==> src/rtl/seis_bits_decoder.sv <==
// Six-bit function interface receiver: debounces the encoded word, decodes
// (a,b,c,d) and presents one result per stable word under valid/ready.
module seis_bits_decoder #(
  parameter int unsigned STABLE_CYCLES = 4,
  parameter int unsigned CNT_W         = 8
) (
  input  logic             clk,
  input  logic             rst,
  input  logic [5:0]       seis_bits,
  input  logic             in_valid,
  output logic             out_valid,
  input  logic             out_ready,
  output logic             a,
  output logic             b,
  output logic             c,
  output logic             d,
  output logic             ambig,
  output logic             err,
  output logic [CNT_W-1:0] err_count
);

  localparam int unsigned CW = $clog2(STABLE_CYCLES + 1);
  localparam logic [CW-1:0] CNT_LAST = CW'(STABLE_CYCLES - 1);

  localparam logic [1:0] S_IDLE   = 2'd0;
  localparam logic [1:0] S_SETTLE = 2'd1;
  localparam logic [1:0] S_OUT    = 2'd2;
  localparam logic [1:0] S_HOLD   = 2'd3;

  logic [1:0]       state_q, state_d;
  logic [5:0]       ref_q, ref_d;
  logic [CW-1:0]    cnt_q, cnt_d;
  logic             out_valid_d;
  logic             a_d, b_d, c_d, d_d, ambig_d, err_d;
  logic [CNT_W-1:0] err_count_d;
  logic             load_dec;

  logic             pat_a, pat_b;
  logic             dec_a, dec_b, dec_c, dec_d, dec_ambig, dec_err;

  // Decode the current word; only latched once it has proven stable
  always_comb begin
    pat_a     = ~seis_bits[3] & seis_bits[4] & seis_bits[5];
    pat_b     = ~seis_bits[0] & seis_bits[1] & seis_bits[2];
    dec_a     = 1'b0;
    dec_b     = 1'b0;
    dec_c     = 1'b0;
    dec_d     = 1'b0;
    dec_ambig = pat_a & pat_b;
    dec_err   = ~pat_a & ~pat_b;
    if (pat_a) begin
      dec_a = seis_bits[0];
      dec_b = seis_bits[1];
      dec_c = seis_bits[2];
    end else if (pat_b) begin
      dec_a = seis_bits[3];
      dec_b = seis_bits[4];
      dec_c = seis_bits[5];
      dec_d = 1'b1;
    end
  end

  // Next-state, debounce counter, result capture and error counting
  always_comb begin
    state_d     = state_q;
    ref_d       = ref_q;
    cnt_d       = cnt_q;
    err_count_d = err_count;
    load_dec    = 1'b0;
    case (state_q)
      S_IDLE: begin
        cnt_d = '0;
        if (in_valid) begin
          ref_d = seis_bits;
          cnt_d = CW'(1);
          if (STABLE_CYCLES <= 1) begin
            state_d  = S_OUT;
            load_dec = 1'b1;
          end else begin
            state_d = S_SETTLE;
          end
        end
      end
      S_SETTLE: begin
        if (!in_valid) begin
          state_d = S_IDLE;
          cnt_d   = '0;
        end else if (seis_bits != ref_q) begin
          // a change always restarts the count, even on the completing edge
          ref_d = seis_bits;
          cnt_d = CW'(1);
        end else if (cnt_q == CNT_LAST) begin
          state_d  = S_OUT;
          load_dec = 1'b1;
        end else begin
          cnt_d = cnt_q + CW'(1);
        end
      end
      S_OUT: begin
        if (out_ready) begin
          state_d = S_HOLD;
          if (err && (err_count != '1)) begin
            err_count_d = err_count + CNT_W'(1);
          end
        end
      end
      S_HOLD: begin
        if (!in_valid || (seis_bits != ref_q)) begin
          state_d = S_IDLE;
        end
      end
      default: state_d = S_IDLE;
    endcase
    a_d         = load_dec ? dec_a     : a;
    b_d         = load_dec ? dec_b     : b;
    c_d         = load_dec ? dec_c     : c;
    d_d         = load_dec ? dec_d     : d;
    ambig_d     = load_dec ? dec_ambig : ambig;
    err_d       = load_dec ? dec_err   : err;
    out_valid_d = (state_d == S_OUT);
  end

  // State and registered outputs, synchronous reset
  always_ff @(posedge clk) begin
    if (rst) begin
      state_q   <= S_IDLE;
      ref_q     <= '0;
      cnt_q     <= '0;
      out_valid <= 1'b0;
      a         <= 1'b0;
      b         <= 1'b0;
      c         <= 1'b0;
      d         <= 1'b0;
      ambig     <= 1'b0;
      err       <= 1'b0;
      err_count <= '0;
    end else begin
      state_q   <= state_d;
      ref_q     <= ref_d;
      cnt_q     <= cnt_d;
      out_valid <= out_valid_d;
      a         <= a_d;
      b         <= b_d;
      c         <= c_d;
      d         <= d_d;
      ambig     <= ambig_d;
      err       <= err_d;
      err_count <= err_count_d;
    end
  end

endmodule
==> config.mk <==
export PLATFORM = ihp-sg13g2
export DESIGN_NAME = seis_bits_decoder
export DESIGN_NICKNAME = d
export VERILOG_FILES = /design/src/rtl/seis_bits_decoder.sv
export SDC_FILE = /design/constraint.sdc
export NUM_CORES = 1
export LEC_CHECK = 0
export BUFFER_PORTS_ARGS = -buffer_cell sg13g2_buf_4
export CAP_MARGIN = 20
export CORE_MARGIN = 22
export CORE_UTILIZATION = 56
export CTS_BUF_LIST = sg13g2_buf_4 sg13g2_buf_8 sg13g2_buf_16
export DETAILED_ROUTE_END_ITERATION = 12
export GPL_TIMING_DRIVEN = 0
export PLACE_DENSITY = 0.79
export SLEW_MARGIN = 20
export SYNTH_ARGS = -nofsm -noshare
export SYNTH_HDL_FRONTEND = slang
export SYNTH_SLANG_ARGS = --single-unit
==> constraint.sdc <==
create_clock -name clk -period 1.24 [get_ports clk]
set_input_delay 0.248 -clock clk [delete_from_list [all_inputs] [get_ports clk]]
set_output_delay 0.248 -clock clk [all_outputs]
set_load 0.01 [all_outputs]
==> ihp-sg13g2_excerpts/config.mk <==
# Excerpt of ihp-sg13g2/config.mk
# A value set with ?= is a default, which the design's own settings replace.
export DONT_USE_CELLS += \
sg13g2_lgcp_1 \
sg13g2_sighold \
sg13g2_slgcp_1 \
sg13g2_dfrbp_2
export IO_PLACER_V ?= Metal2
export IO_PLACER_H ?= Metal3
export MIN_ROUTING_LAYER    ?= Metal2
export MAX_ROUTING_LAYER    ?= Metal5
==> ihp-sg13g2_excerpts/tech.lef <==
# Excerpt of ihp-sg13g2/lef/sg13g2_tech.lef
LAYER Metal2
  TYPE ROUTING ;
  DIRECTION VERTICAL ;
  PITCH 0.48 ;
  WIDTH 0.20 ;
END Metal2
LAYER Metal3
  TYPE ROUTING ;
  DIRECTION HORIZONTAL ;
  PITCH 0.42 ;
  WIDTH 0.20 ;
END Metal3
LAYER Metal4
  TYPE ROUTING ;
  DIRECTION VERTICAL ;
  PITCH 0.48 ;
  WIDTH 0.20 ;
END Metal4
LAYER Metal5
  TYPE ROUTING ;
  DIRECTION HORIZONTAL ;
  PITCH 0.42 ;
  WIDTH 0.20 ;
END Metal5
# Excerpt of ihp-sg13g2/lef/sg13g2_stdcell.lef
SITE CoreSite
  CLASS CORE ;
  SIZE 0.48 BY 3.78 ;
END CoreSite
==> ihp-sg13g2_excerpts/setRC.tcl <==
# Excerpt of ihp-sg13g2/setRC.tcl
# kohm/um and pF/um, for estimates until the routed wires are extracted.
set_layer_rc -layer Metal2 -resistance 2.53519E-03 -capacitance 1.69121E-04
set_layer_rc -layer Metal3 -resistance 1.54329E-03 -capacitance 1.82832E-04
set_layer_rc -layer Metal4 -resistance 6.31424E-04 -capacitance 1.66454E-04
set_layer_rc -layer Metal5 -resistance 6.84051E-04 -capacitance 8.57431E-05
set_wire_rc -signal -resistance 2.07259E-03 -capacitance 1.73072E-04
set_wire_rc -clock -resistance 2.48603E-03 -capacitance 1.44812E-04
==> ihp-sg13g2_excerpts/cells.lib <==
/* An excerpt, not the whole library; the values are those that the flow read. It holds, for a
   selection of cell families, the type with the most instances after synthesis (run 1). It also
   covers part of the worst setup path after layout (run 1). Delay tables are given for some arcs of
   that path, cut to the rows and columns near its slews and loads. Where several tables fit an
   arc's edges, the slowest sets its delay; tables that set no delay on this path are left out.
   Further tables are examples, with their first few index points only. Everything else is left out.
   */
/* ihp-sg13g2/lib/sg13g2_stdcell_typ_1p20V_25C.lib */
library (sg13g2_stdcell_typ_1p20V_25C) {
  delay_model : table_lookup;
  capacitive_load_unit (1,pf);
  leakage_power_unit : "1pW";
  time_unit : "1ns";
  voltage_unit : "1V";
  nom_temperature : 25;
  nom_voltage : 1.2;
  operating_conditions (sg13g2_stdcell_typ_1p20V_25C) {
    process : 1;
    temperature : 25;
    voltage : 1.2;
  }
  lu_table_template (TIMING_DELAY_7x7ds1) {
    variable_1 : input_net_transition;
    variable_2 : total_output_net_capacitance;
  }
  power_lut_template (passive_POWER_7x1ds1) {
    variable_1 : input_transition_time;
  }
  cell (sg13g2_a21oi_1) {
    area : 9.072;
    cell_leakage_power : 114.477;
    pin (Y) {
      direction : "output";
      function : "!((A1*A2)+B1)";
      max_capacitance : 0.3;
    }
    pin (A1) {
      direction : "input";
      capacitance : 0.00301392;
      rise_capacitance : 0.00298592;
      fall_capacitance : 0.00304192;
    }
    pin (A2) {
      direction : "input";
      capacitance : 0.00304949;
      rise_capacitance : 0.00309582;
      fall_capacitance : 0.00300316;
    }
    pin (B1) {
      direction : "input";
      capacitance : 0.00287829;
      rise_capacitance : 0.0029488;
      fall_capacitance : 0.00280779;
    }
  }
  cell (sg13g2_buf_2) {
    area : 9.072;
    pin (X) {
      direction : "output";
      function : "A";
      max_capacitance : 0.6;
      timing () {
        related_pin : "A";
        timing_sense : positive_unate;
        timing_type : combinational;
        cell_fall (TIMING_DELAY_7x7ds1) {
          index_1 ("0.0186, 0.0966, 0.174");
          index_2 ("0.001, 0.0468");
          values ( \
            "0.0610477, 0.122568", \
            "0.0973287, 0.160149", \
            "0.121182, 0.185907" \
          );
        }
      }
    }
    pin (A) {
      direction : "input";
      capacitance : 0.00261926;
      rise_capacitance : 0.002663;
      fall_capacitance : 0.00257552;
    }
  }
  cell (sg13g2_dfrbpq_1) {
    area : 48.9888;
    cell_leakage_power : 510.516;
    pin (Q) {
      direction : "output";
      function : "IQ";
      max_capacitance : 0.3;
    }
    pin (CLK) {
      direction : "input";
      capacitance : 0.00276968;
      rise_capacitance : 0.00296935;
      fall_capacitance : 0.00253673;
      internal_power () {
        rise_power (passive_POWER_7x1ds1) {
          index_1 ("0.0186, 0.0966");
          values ( \
            "0.0110468, 0.0106605" \
          );
        }
      }
    }
    pin (D) {
      direction : "input";
      capacitance : 0.00141962;
      rise_capacitance : 0.00140953;
      fall_capacitance : 0.00142972;
    }
    pin (RESET_B) {
      direction : "input";
      capacitance : 0.00508666;
      rise_capacitance : 0.00509659;
      fall_capacitance : 0.00507838;
    }
    ff (IQ,IQN) {
      clear : "RESET_B'";
      clocked_on : "CLK";
      next_state : "D";
    }
  }
  cell (sg13g2_inv_1) {
    area : 5.4432;
    cell_leakage_power : 63.0032;
    pin (Y) {
      direction : "output";
      function : "!(A)";
      max_capacitance : 0.3;
    }
    pin (A) {
      direction : "input";
      capacitance : 0.00286745;
      rise_capacitance : 0.0029192;
      fall_capacitance : 0.00281571;
    }
  }
  cell (sg13g2_mux2_1) {
    area : 18.144;
    pin (X) {
      direction : "output";
      function : "(!S*A0)+(S*A1)";
      max_capacitance : 0.3;
      timing () {
        related_pin : "S";
        timing_sense : negative_unate;
        timing_type : combinational;
        when : "(A0 * !A1)";
        cell_fall (TIMING_DELAY_7x7ds1) {
          index_1 ("0.0186, 0.0966, 0.174");
          index_2 ("0.001, 0.0234, 0.039");
          values ( \
            "0.138607, 0.204684, 0.240811", \
            "0.171992, 0.237997, 0.274246", \
            "0.193266, 0.259153, 0.295551" \
          );
        }
      }
    }
    pin (A0) {
      direction : "input";
      capacitance : 0.00278055;
      rise_capacitance : 0.00282301;
      fall_capacitance : 0.00273808;
    }
    pin (A1) {
      direction : "input";
      capacitance : 0.00288461;
      rise_capacitance : 0.0029269;
      fall_capacitance : 0.00284232;
    }
    pin (S) {
      direction : "input";
      capacitance : 0.00505031;
      rise_capacitance : 0.00509659;
      fall_capacitance : 0.00500403;
    }
  }
  cell (sg13g2_nand2_1) {
    area : 7.2576;
    cell_leakage_power : 81.2456;
    pin (Y) {
      direction : "output";
      function : "!(A*B)";
      max_capacitance : 0.3;
    }
    pin (A) {
      direction : "input";
      capacitance : 0.00288593;
      rise_capacitance : 0.00292764;
      fall_capacitance : 0.00284422;
    }
    pin (B) {
      direction : "input";
      capacitance : 0.00297812;
      rise_capacitance : 0.00309603;
      fall_capacitance : 0.0028602;
    }
  }
  cell (sg13g2_nand3b_1) {
    area : 12.7008;
    pin (Y) {
      direction : "output";
      function : "!(!A_N*B*C)";
      max_capacitance : 0.3;
      timing () {
        related_pin : "B";
        timing_sense : negative_unate;
        timing_type : combinational;
        cell_fall (TIMING_DELAY_7x7ds1) {
          index_1 ("0.0186, 0.0966");
          index_2 ("0.001, 0.0234");
          values ( \
            "0.0562315, 0.19242", \
            "0.0810279, 0.225939" \
          );
        }
      }
    }
    pin (A_N) {
      direction : "input";
      capacitance : 0.00222256;
      rise_capacitance : 0.00225252;
      fall_capacitance : 0.00219259;
    }
    pin (B) {
      direction : "input";
      capacitance : 0.00297309;
      rise_capacitance : 0.00307879;
      fall_capacitance : 0.00286738;
    }
    pin (C) {
      direction : "input";
      capacitance : 0.00298984;
      rise_capacitance : 0.00311115;
      fall_capacitance : 0.00286853;
    }
  }
  cell (sg13g2_nor2b_1) {
    area : 9.072;
    cell_leakage_power : 130.258;
    pin (Y) {
      direction : "output";
      function : "!(A+!B_N)";
      max_capacitance : 0.3;
    }
    pin (A) {
      direction : "input";
      capacitance : 0.00292348;
      rise_capacitance : 0.00299738;
      fall_capacitance : 0.00284958;
    }
    pin (B_N) {
      direction : "input";
      capacitance : 0.00226593;
      rise_capacitance : 0.00229613;
      fall_capacitance : 0.00223574;
    }
  }
  cell (sg13g2_nor4_2) {
    area : 21.7728;
    pin (Y) {
      direction : "output";
      function : "!(A+B+C+D)";
      max_capacitance : 0.6;
      timing () {
        related_pin : "B";
        timing_sense : negative_unate;
        timing_type : combinational;
        cell_rise (TIMING_DELAY_7x7ds1) {
          index_1 ("0.0186, 0.0966");
          index_2 ("0.001, 0.0468");
          values ( \
            "0.106402, 0.381209", \
            "0.131772, 0.407908" \
          );
        }
      }
    }
    pin (A) {
      direction : "input";
      capacitance : 0.00575888;
      rise_capacitance : 0.00569235;
      fall_capacitance : 0.0058254;
    }
    pin (B) {
      direction : "input";
      capacitance : 0.00571716;
      rise_capacitance : 0.00569981;
      fall_capacitance : 0.0057345;
    }
    pin (C) {
      direction : "input";
      capacitance : 0.00567206;
      rise_capacitance : 0.00570015;
      fall_capacitance : 0.00564397;
    }
    pin (D) {
      direction : "input";
      capacitance : 0.00553397;
      rise_capacitance : 0.00571868;
      fall_capacitance : 0.00534926;
    }
  }
  cell (sg13g2_or2_1) {
    area : 9.072;
    pin (X) {
      direction : "output";
      function : "(A+B)";
      max_capacitance : 0.3;
      timing () {
        related_pin : "B";
        timing_sense : positive_unate;
        timing_type : combinational;
        cell_fall (TIMING_DELAY_7x7ds1) {
          index_1 ("0.0966, 0.174, 0.3294");
          index_2 ("0.001, 0.0234");
          values ( \
            "0.117977, 0.183621", \
            "0.140645, 0.207804", \
            "0.173712, 0.24389" \
          );
        }
      }
    }
    pin (A) {
      direction : "input";
      capacitance : 0.00246875;
      rise_capacitance : 0.0024593;
      fall_capacitance : 0.00247819;
    }
    pin (B) {
      direction : "input";
      capacitance : 0.00229712;
      rise_capacitance : 0.00234896;
      fall_capacitance : 0.00224527;
    }
  }
}
### Word level (Yosys, flattened, before mapping)

Index checks and enable logic that the tools add are counted.

| operators by class | value |
|---|---|
| bitwise operators | 10 |
| magnitude comparators | 0 |
| $mul | 0 |
| equal/unequal tests | 11 |
| $add $sub $neg | 2 |
| shift-type cells | 0 |
| div/mod/pow operators | 0 |
| mux-type cells | 28 |
| reduce and logical (&&, ||, !) cells | 8 |

Operators by type and width:

| cell | count |
|---|---|
| $mux W6 | 3 |
| $mux W1 | 13 |
| $mux W2 | 6 |
| $pmux W6 S2 | 1 |
| $mux W3 | 3 |
| $add A8 B1 Y8 const B | 1 |
| $ne A8 B8 Y1 const B | 1 |
| $pmux W2 S4 | 1 |
| $and A1 B1 Y1 | 6 |
| $eq A2 B2 Y1 const B | 3 |
| $ne A2 B2 Y1 const B | 3 |
| $ne A6 B6 Y1 | 1 |
| $pmux W3 S2 | 1 |
| $ne A4 B4 Y1 const B | 1 |
| $not A1 Y1 | 4 |
| $reduce_and A4 Y1 | 1 |
| $add A3 B1 Y3 const B | 1 |
| $eq A3 B2 Y1 const B | 1 |
| $reduce_and A3 Y1 | 1 |
| $eq A2 B1 Y1 const B | 1 |
| $logic_not A2 Y1 | 1 |
| $reduce_and A2 Y1 | 1 |
| $reduce_bool A2 Y1 | 1 |
| $logic_and A1 B1 Y1 | 1 |
| 2 further kinds | 2 |

| word-level totals | value |
|---|---|
| RAM bits | 0 |
| input port bits | 10 |
| bits in read-only memories | 0 |
| latch bits | 0 |
| output and inout bits | 15 |
| bits in registers | 26 |
| logic and storage cells | 70 |
| memories kept | 0 |

### Logic depth before layout (Yosys ltp)

Gate-level depths: netlist (run 1).

| logic depth | value |
|---|---|
| depth after elaboration | 6 |
| depth in mapped cells | 5 |
| mapped depth without buffers | 4 |

### Worst setup path before layout (run 1)

No wires, ideal clock.

| timing | value |
|---|---|
| kind | input-to-reg |
| from | in out_ready |
| to | reg err_count[3] |
| arrival | 0.918 ns |
| slack | 0.201 ns |
| path buffers | 1 |
| cell stages on the path | 5 |
| required time | 1.118 ns |
| setup time | 0.122 ns |
| cell sequence | nand3b_1 -> or2_1 -> buf_2 -> nor4_2 -> mux2_1 |

| on the way | value |
|---|---|
| cells in the longest elaborated chain, start to end | 1 |

RTL lines:

| what | line | RTL |
|---|---|---|
| start, declared | 12 | `input logic out_ready,` |
| $reduce_and A3 Y1 (no line) | -- |  |
| end signal, assigned | 148 | `err_count <= err_count_d;` |
| end, declared | 19 | `output logic [CNT_W-1:0] err_count` |

Every way passes these cells.
A chain may end at the register's enable or synchronous reset.

### Worst setup path in the final report (run 1)

| timing | value |
|---|---|
| from | reg state_q[1] |
| to | reg err_count[3] |

| on the way | value |
|---|---|
| cells in the longest elaborated chain, start to end | 2 |

RTL lines:

| what | line | RTL |
|---|---|---|
| start, declared | 30 | `logic [1:0] state_q, state_d;` |
| start signal, assigned | 138 | `state_q <= state_d;` |
| $eq A2 B2 Y1 | 70 | `case (state_q)` |
| $reduce_and A3 Y1 (no line) | -- |  |

Every way passes these cells.

### Cells and area after synthesis (run 1), for the excerpt's cell types

Cells by type:

| library cell | count | total area (sq um) |
|---|---|---|
| dfrbpq_1 | 26 | 1273.7 |
| nand2_1 | 15 | 108.9 |
| nor2b_1 | 12 | 108.9 |
| a21oi_1 | 11 | 99.8 |
| inv_1 | 11 | 59.9 |
| mux2_1 | 5 | 90.7 |
| nand3b_1 | 5 | 63.5 |
| nor4_2 | 3 | 65.3 |
| buf_2 | 1 | 9.1 |
| or2_1 | 1 | 9.1 |
| types not in the excerpt (19) | 69 | 780.2 |
| total | 159 | 2668.9 |

### Slew, load and delay along the final worst setup path (run 1)

Loads are pin plus wire capacitance. Wire resistance can move a delay away from a plain table lookup.

| launch | value |
|---|---|
| kind | reg-to-reg |
| clock arrival at the launching flip-flop | 0.1968 ns |

Arcs:

| library cell | timing arc | edge in and out | input wire delay (ns) | input transition (ns) | fanout | output load (pF) | cell delay (ns) |
|---|---|---|---|---|---|---|---|
| dfrbpq_1 | CLK -> Q | rise -> rise | 0.0000 | 0.0514 | 5 | 0.0204 | 0.2285 |
| nand3b_1 | B -> Y | rise -> fall | 0.0003 | 0.0901 | 4 | 0.0207 | 0.2058 |
| or2_1 | B -> X | fall -> fall | 0.0002 | 0.1940 | 1 | 0.0032 | 0.1515 |
| buf_2 | A -> X | fall -> fall | 0.0000 | 0.0333 | 6 | 0.0272 | 0.1031 |
| nor4_2 | B -> Y | fall -> rise | 0.0002 | 0.0535 | 1 | 0.0077 | 0.1579 |
| mux2_1 | S -> X | rise -> fall | 0.0001 | 0.1288 | 1 | 0.0035 | 0.1882 |

| end of the path | value |
|---|---|
| arrival | 1.2326 ns |
| required time | 1.3217 ns |
| slack | 0.0890 ns |

==> results.tsv, run 1 <==
stage	metric	value	unit
timing	fin_worst_skew	3.95	ps
grt	grtUsageTotal	5.42	%
cts	cts.repair.resized	0	
cts	clock-sinks	26	
synthesis	yosysSeqAreaShare	47.7	%
synthesis	ys.flop_type	dfrbpq_1	
floorplanning	die_w	113	um
floorplanning	core	0.00467	mm^2
critical_path	crit_chain	nand3b_1 -> or2_1 -> buf_2 -> nor4_2 -> mux2_1	
final_layout	syn2layout_area_growth	23.5	%
detailed_routing	metal2_length	2.62	mm
cts	htreeDepth	2	
timing	setup_viol	0	
final_layout	seqCellArea	0.00127	mm^2
cts	post-cts-setup-buffers	0	
timing	rsz0062_at_grt	false	
synthesis	synth_area_leaders	dfrbpq_1 (48%), nand2_1 (4.1%), nor2b_1 (4.1%)	
place	gp_congestion	0.494	
critical_path	required	1320	ps
critical_path	slowest_delay	230	ps
detailed_routing	dr.pass1.iters	4	
floorplanning	rows	18	
critical_path	crit_fanout	6	
timing	min_period	1150	ps
synthesis	ys_seq_elements	26	
timing	fmax	869	MHz
synthesis	synth_cells	159	
detailed_routing	wl_per_cell	21.7	um
synthesis	synthesis.area	0.00267	mm^2
place	portBuffers	23	
final_layout	fill_cells	221	
place	dpl.hpwl	3.75	mm
synthesis	yosysTopAreaCell	dfrbpq_1	
critical_path	crit_type	reg -> reg	
place	dp.cells	211	
floorplanning	tapCellCount	0	
cts	clock-root-buffer	buf_4	
detailed_routing	wl_metal4	199	um
pwr	power_leakage	102	nW
synthesis	synth_area_per_cell	16.8	um^2
place	post-place-ws	18.7	ps
synthesis	synth-warning-count	1	
floorplanning	ios	25	
detailed_routing	routed.top_layer	Metal4	
floorplanning	die_y	113	um
final_layout	nets	228	
critical_path	r2r_start	state_q[1]	
cts	max-clock-path-buffers	2	
floorplanning	dieArea	0.0128	mm^2
cts	clock_latency	200	ps
timing	finalMaxSlewViolations	0	
cts	path_clk_slew	50	ps
cts	holdBufCountCts	0	
synthesis	ys_top_cells_by_count	dfrbpq_1 (26), nand2_1 (15), nor2b_1 (12)	
pwr	ir_drop	3.41	mV
floorplanning	initial_core_util	57.1	%
detailed_routing	dr_wl_metal3	1.92	mm
detailed_routing	via_per_inst	5.70	
min_path	min_from	seis_bits[2]	
synthesis	synthDistinctLibCells	29	
min_path	hold_class	in -> reg	
pwr	p_per_area	483	mW/mm^2
detailed_routing	finalWirelength	4.73	mm
synthesis	synth_most_common_cell	dfrbpq_1	
final_layout	n_antenna_cell	0	
timing	fin_ws	89.0	ps
run	maxCapViolCount	0	
critical_path	crit_slowest_cell	dfrbpq_1	
timing	hold_viol	0	
critical_path	cp-startpoint	state_q[1]	
synthesis	synth.top_cell.area_share	47.7	%
grt	gr-total-overflow	0	
timing	fin_crit_sh	92.8	%
grt	grt_pass1_wl	7.35	mm
critical_path	endpoint_kind	flop	
final_layout	drive_gt1_share	18.3	%
detailed_routing	drc	0	
cts	cts_made_buffers	5	
grt	grt_pass1_vias	1191	
timing	fin_tns_setup	0	ps
outcome	status	finished, final reports clean	
critical_path	worst_setup_path_start_kind	flop	
timing	tightest_slew	281	ps
detailed_routing	detail-route-antenna-nets	0	
grt	grt_max_degree	9	
timing	relSlewSlack	88.8	%
cts	cts_tree	done	
final_layout	multiInputGateArea	0.00128	mm^2
grt	antenna_found_initial	0	
timing	drv_fanout	0	
detailed_routing	drt-initial-drc-count	67	
detailed_routing	vias	1242	
final_layout	stdcell_count	218	
timing	worst_hold_slack	244	ps
critical_path	crit_arrival	1230	ps
-- layout make-up --
type | count | area share [%]
tie cells | 26 | 5.72
clock buffers | 5 | 2.20
clock inverters | 2 | 0.330
repair buffers | 27 | 11.0
flip-flops and latches | 26 | 38.6
multi-input cells | 115 | 38.7
plain buffers | 6 | 1.60
inverters | 11 | 1.82
-- per-stage QoR --
stage | utilization [%] | cell area (um^2) | power (mW)
2_1_floorplan | - | 2850 | 1.23
3_3_place_gp | 68.2 | 3180 | 1.26
3_5_place_dp | 68.8 | 3210 | 1.27
4_1_cts | 70.6 | 3300 | 1.60
5_1_grt | 70.6 | 3300 | 1.64
6_report | 70.6 | 3300 | 1.59
-- worst paths after layout --
kind	end	slack, ps	cells past startpoint
max	err_count[3]	90	5
min	ref_q[2]	240	3
max reg2reg	err_count[3]	90	5
min reg2reg	cnt_q[2]	320	2
-- per-layer routing --
layer,up-vias,global-route usage [%]
Metal5,-,0
Metal4,0,0.309
Metal3,37,7.87
Metal2,533,14.4
Metal1,672,-
-- state kept, by name, summed over array words and instances, names as in the netlist --
| name | count |
|---|---|
| a | 1 |
| ambig | 1 |
| b | 1 |
| c | 1 |
| cnt_q | 3 |
| d | 1 |
| err | 1 |
| err_count | 8 |
| out_valid | 1 |
| ref_q | 6 |
| state_q | 2 |
-- cell usage in the layout (no fill, tap or decap), types with 3 or more instances in the layout --
master     n
nand2_1   15
a21oi_1   11
inv_1     13
and4_1     3
mux2_2     5
xor2_1     6
nor4_2     3
a221oi_1   4
nand3_1    5
nor2b_1   12
mux2_1     5
buf_4     29
nor3_1    11
nor2_1     8
nand4_1    5
nand3b_1   5
nand2b_1   4
o21ai_1    3
dfrbpq_1  26
buf_1      8
tiehi     26
-- report_power, final --
part / internal, mW / switching (mW)
Clock: 0.154 / 0.186
Combinational: 0.0411 / 0.0592
Sequential: 1.14 / 0.00673
Total: 1.34 / 0.252
-- worst max-delay path, delay by kind of cell, from the launching register on --
family | cells | cell delay (ps)
buffers and inverters | 1 | 100
flip-flops | 1 | 230
multiplexers | 1 | 190
AND/OR/NAND/NOR | 3 | 520
-- kinds of logic (layout without fill, tap and decap cells) --
family / Yosys count / after routing / synth area share [%]
other: 1 / 26 / 0.272
muxes: 10 / 10 / 7.14
AOI/OAI and AO/OA: 19 / 19 / 7.34
buffers and inverters: 17 / 51 / 4.21
xor gates and xnor gates: 6 / 6 / 3.26
and+or+nand+nor: 80 / 80 / 30.0
DFF: 26 / 26 / 47.7
Power figures use the tool's default switching activity.
==> run 2: changes to the inputs <==
CTS_CLUSTER_SIZE = 5   (was default)
clock period = 1.2 ns   (was 1.24 ns; I/O delays follow)
==> run 2 against run 1 <==
Compared with the run above:
- sequential power increased by 3%
- sequential share of layout area down 0.17 points
- die area unchanged
- fmax increased by 6.3%
- setup slack improved by 28 ps
- combinational power up 4%
- clock power is 4% higher
- non-clock buffer count grew 2
- sequential cell count unchanged
- via count decreased by 0.16%
- worst hold slack worse by 7.6 ps
- power up 3.3%
- highest routed layer unchanged
==> results.tsv, run 2 (synthesis gave the netlist of run 1 again) <==
stage	metric	value	unit	change
outcome	status	finished, final reports clean		
cts	cts.repair.resized	0		unchanged
timing	hold_viol	0		unchanged
place	gp_congestion	0.494		unchanged
detailed_routing	dr.pass1.iters	4		unchanged
final_layout	largest_registers	err_count (8), ref_q (6), cnt_q (3)		
final_layout	top_register	err_count		
final_layout	mostFrequentLayoutCells	buf_4 (29), dfrbpq_1 (26), tiehi (26)		
place	post-place-ws	-13.3	ps	-32.0 ps
timing	drv_fanout	0		unchanged
cts	cts_made_buffers	5		unchanged
timing	setup_viol	0		unchanged
timing	finalMaxSlewViolations	0		unchanged
pwr	p_switching	261	uW	+3.4%
final_layout	nets	230		+0.88%
cts	post-cts-setup-buffers	0		unchanged
critical_path	worst_setup_path_start_kind	flop		
floorplanning	ios	25		unchanged
run	maxCapViolCount	0		unchanged
pwr	ir_drop	3.53	mV	+3.4%
floorplanning	rows	18		unchanged
grt	gr-total-overflow	0		unchanged
detailed_routing	finalWirelength	4.77	mm	+0.65%
grt	grt_max_degree	9		unchanged
cts	max-clock-path-buffers	2		unchanged
floorplanning	dieArea	0.0128	mm^2	unchanged
floorplanning	tapCellCount	0		unchanged
pwr	power_leakage	101	nW	-1.3%
critical_path	crit_type	reg -> reg		
cts	clock-sinks	26		unchanged
timing	fin_worst_skew	3.85	ps	-0.0967 ps
final_layout	largest_reg_flops	8		unchanged
pwr	p_int	1.38	mW	+3.3%
cts	path_clk_slew	50	ps	about the same
detailed_routing	via_per_inst	5.64		-1.1%
final_layout	syn2layout_area_growth	24.1	%	
timing	fin_crit_sh	90.2	%	-2.6 points
critical_path	required	1250	ps	-70 ps
timing	fmax	924	MHz	+6.3%
detailed_routing	drt-initial-drc-count	58		-13%
pwr	p_per_area	497	mW/mm^2	+2.9%
critical_path	crit_arrival	1130	ps	-100 ps
cts	clock_latency	200	ps	about the same
pwr	p_seq_share	72.3	%	about the same
detailed_routing	dr_wl_metal3	1.92	mm	about the same
final_layout	n_antenna_cell	0		unchanged
grt	grtUsageTotal	5.42	%	unchanged
detailed_routing	wl_metal4	160	um	-20%
place	dpl.hpwl	3.75	mm	unchanged
grt	grt_pass1_wl	7.35	mm	unchanged
cts	holdBufCountCts	0		unchanged
timing	rsz0062_at_grt	false		
cts	cts_tree	done		
cts	clock-root-buffer	buf_4		
detailed_routing	drc	0		unchanged
min_path	hold_class	in -> reg		
pwr	switching_share	15.8	%	about the same
timing	fin_ws	118	ps	+28.5 ps
place	portBuffers	23		unchanged
floorplanning	initial_core_util	57.1	%	unchanged
detailed_routing	vias	1240		-0.16%
floorplanning	core	0.00467	mm^2	unchanged
final_layout	layout_commonest_cell	buf_4		
cts	htreeDepth	2		unchanged
timing	tightest_slew	286	ps	+4.95 ps
grt	grt_pass1_vias	1191		unchanged
floorplanning	die_y	113	um	unchanged
detailed_routing	metal2_length	2.69	mm	+2.7%
pwr	total_power	1.65	mW	+3.3%
pwr	p_clk_share	21.4	%	about the same
critical_path	crit_fanout	6		unchanged
floorplanning	die_w	113	um	unchanged
critical_path	endpoint_kind	flop		
detailed_routing	wl_per_cell	21.7	um	-0.26%
final_layout	utilization	70.9	%	+0.31 points
timing	min_period	1080	ps	-68.5 ps
pwr	combPwrFrac	6.3	%	about the same
timing	relSlewSlack	88.6	%	-0.20 points
final_layout	drive_gt1_share	18.2	%	-0.17 points
detailed_routing	detail-route-antenna-nets	0		unchanged
grt	antenna_found_initial	0		unchanged
## run 2: layout make-up
cell class / instances / area (um^2)
inverter: 11 / 59.9
sequential: 26 / 1270
clock buffer: 5 / 72.6
tie: 26 / 189
clock inverter: 2 / 10.9
timing repair buffer: 29 / 377
buffer: 6 / 52.6
multi-input combinational: 115 / 1280
fill: 221 / 1360
## run 2: power by group through the flow
stage	sequential, mW	combinational (mW)	clock [mW]
after floorplan	1.21	0.0629	0
after global placement	1.21	0.0961	0
after detailed placement	1.21	0.102	0
after CTS	1.19	0.102	0.365
after global routing	1.19	0.114	0.395
final	1.19	0.104	0.352
## run 2: per-stage QoR
| stage | cell area [um^2] | setup TNS (ps) | std cells | hold WS [ps] |
|---|---|---|---|---|
| 2_1_floorplan | 2850 | 0 | 184 | 273 |
| 3_3_place_gp | 3180 | 0 | 207 | 294 |
| 3_5_place_dp | 3210 | -13.3 | 211 | 305 |
| 4_1_cts | 3300 | 0 | 218 | 227 |
| 5_1_grt | 3310 | 0 | 220 | 222 |
| 6_report | 3310 | 0 | 220 | 237 |
## run 2: routing by layer
layer	track usage [%]	up-vias	part of all wire (%)
Metal1	-	676	-
Metal5	0	-	0
Metal2	14.4	535	56
Metal4	0.309	0	3.4
Metal3	7.87	29	40
## run 2: worst paths after layout
check                                end  cells after the start          from  slack (ps)
worst max-delay path            cnt_q[1]                      4      ref_q[3]         120
worst min register to register  cnt_q[2]                      2      cnt_q[2]         320
worst max register to register  cnt_q[1]                      4      ref_q[3]         120
worst min-delay path            ref_q[2]                      3  seis_bits[2]         240
## run 2: critical path, stage by stage, from the launching register on
cell and delay (ps):
dfrbpq_1 200, xor2_1 120, nor4_2 290, nand4_1 170, a221oi_1 160
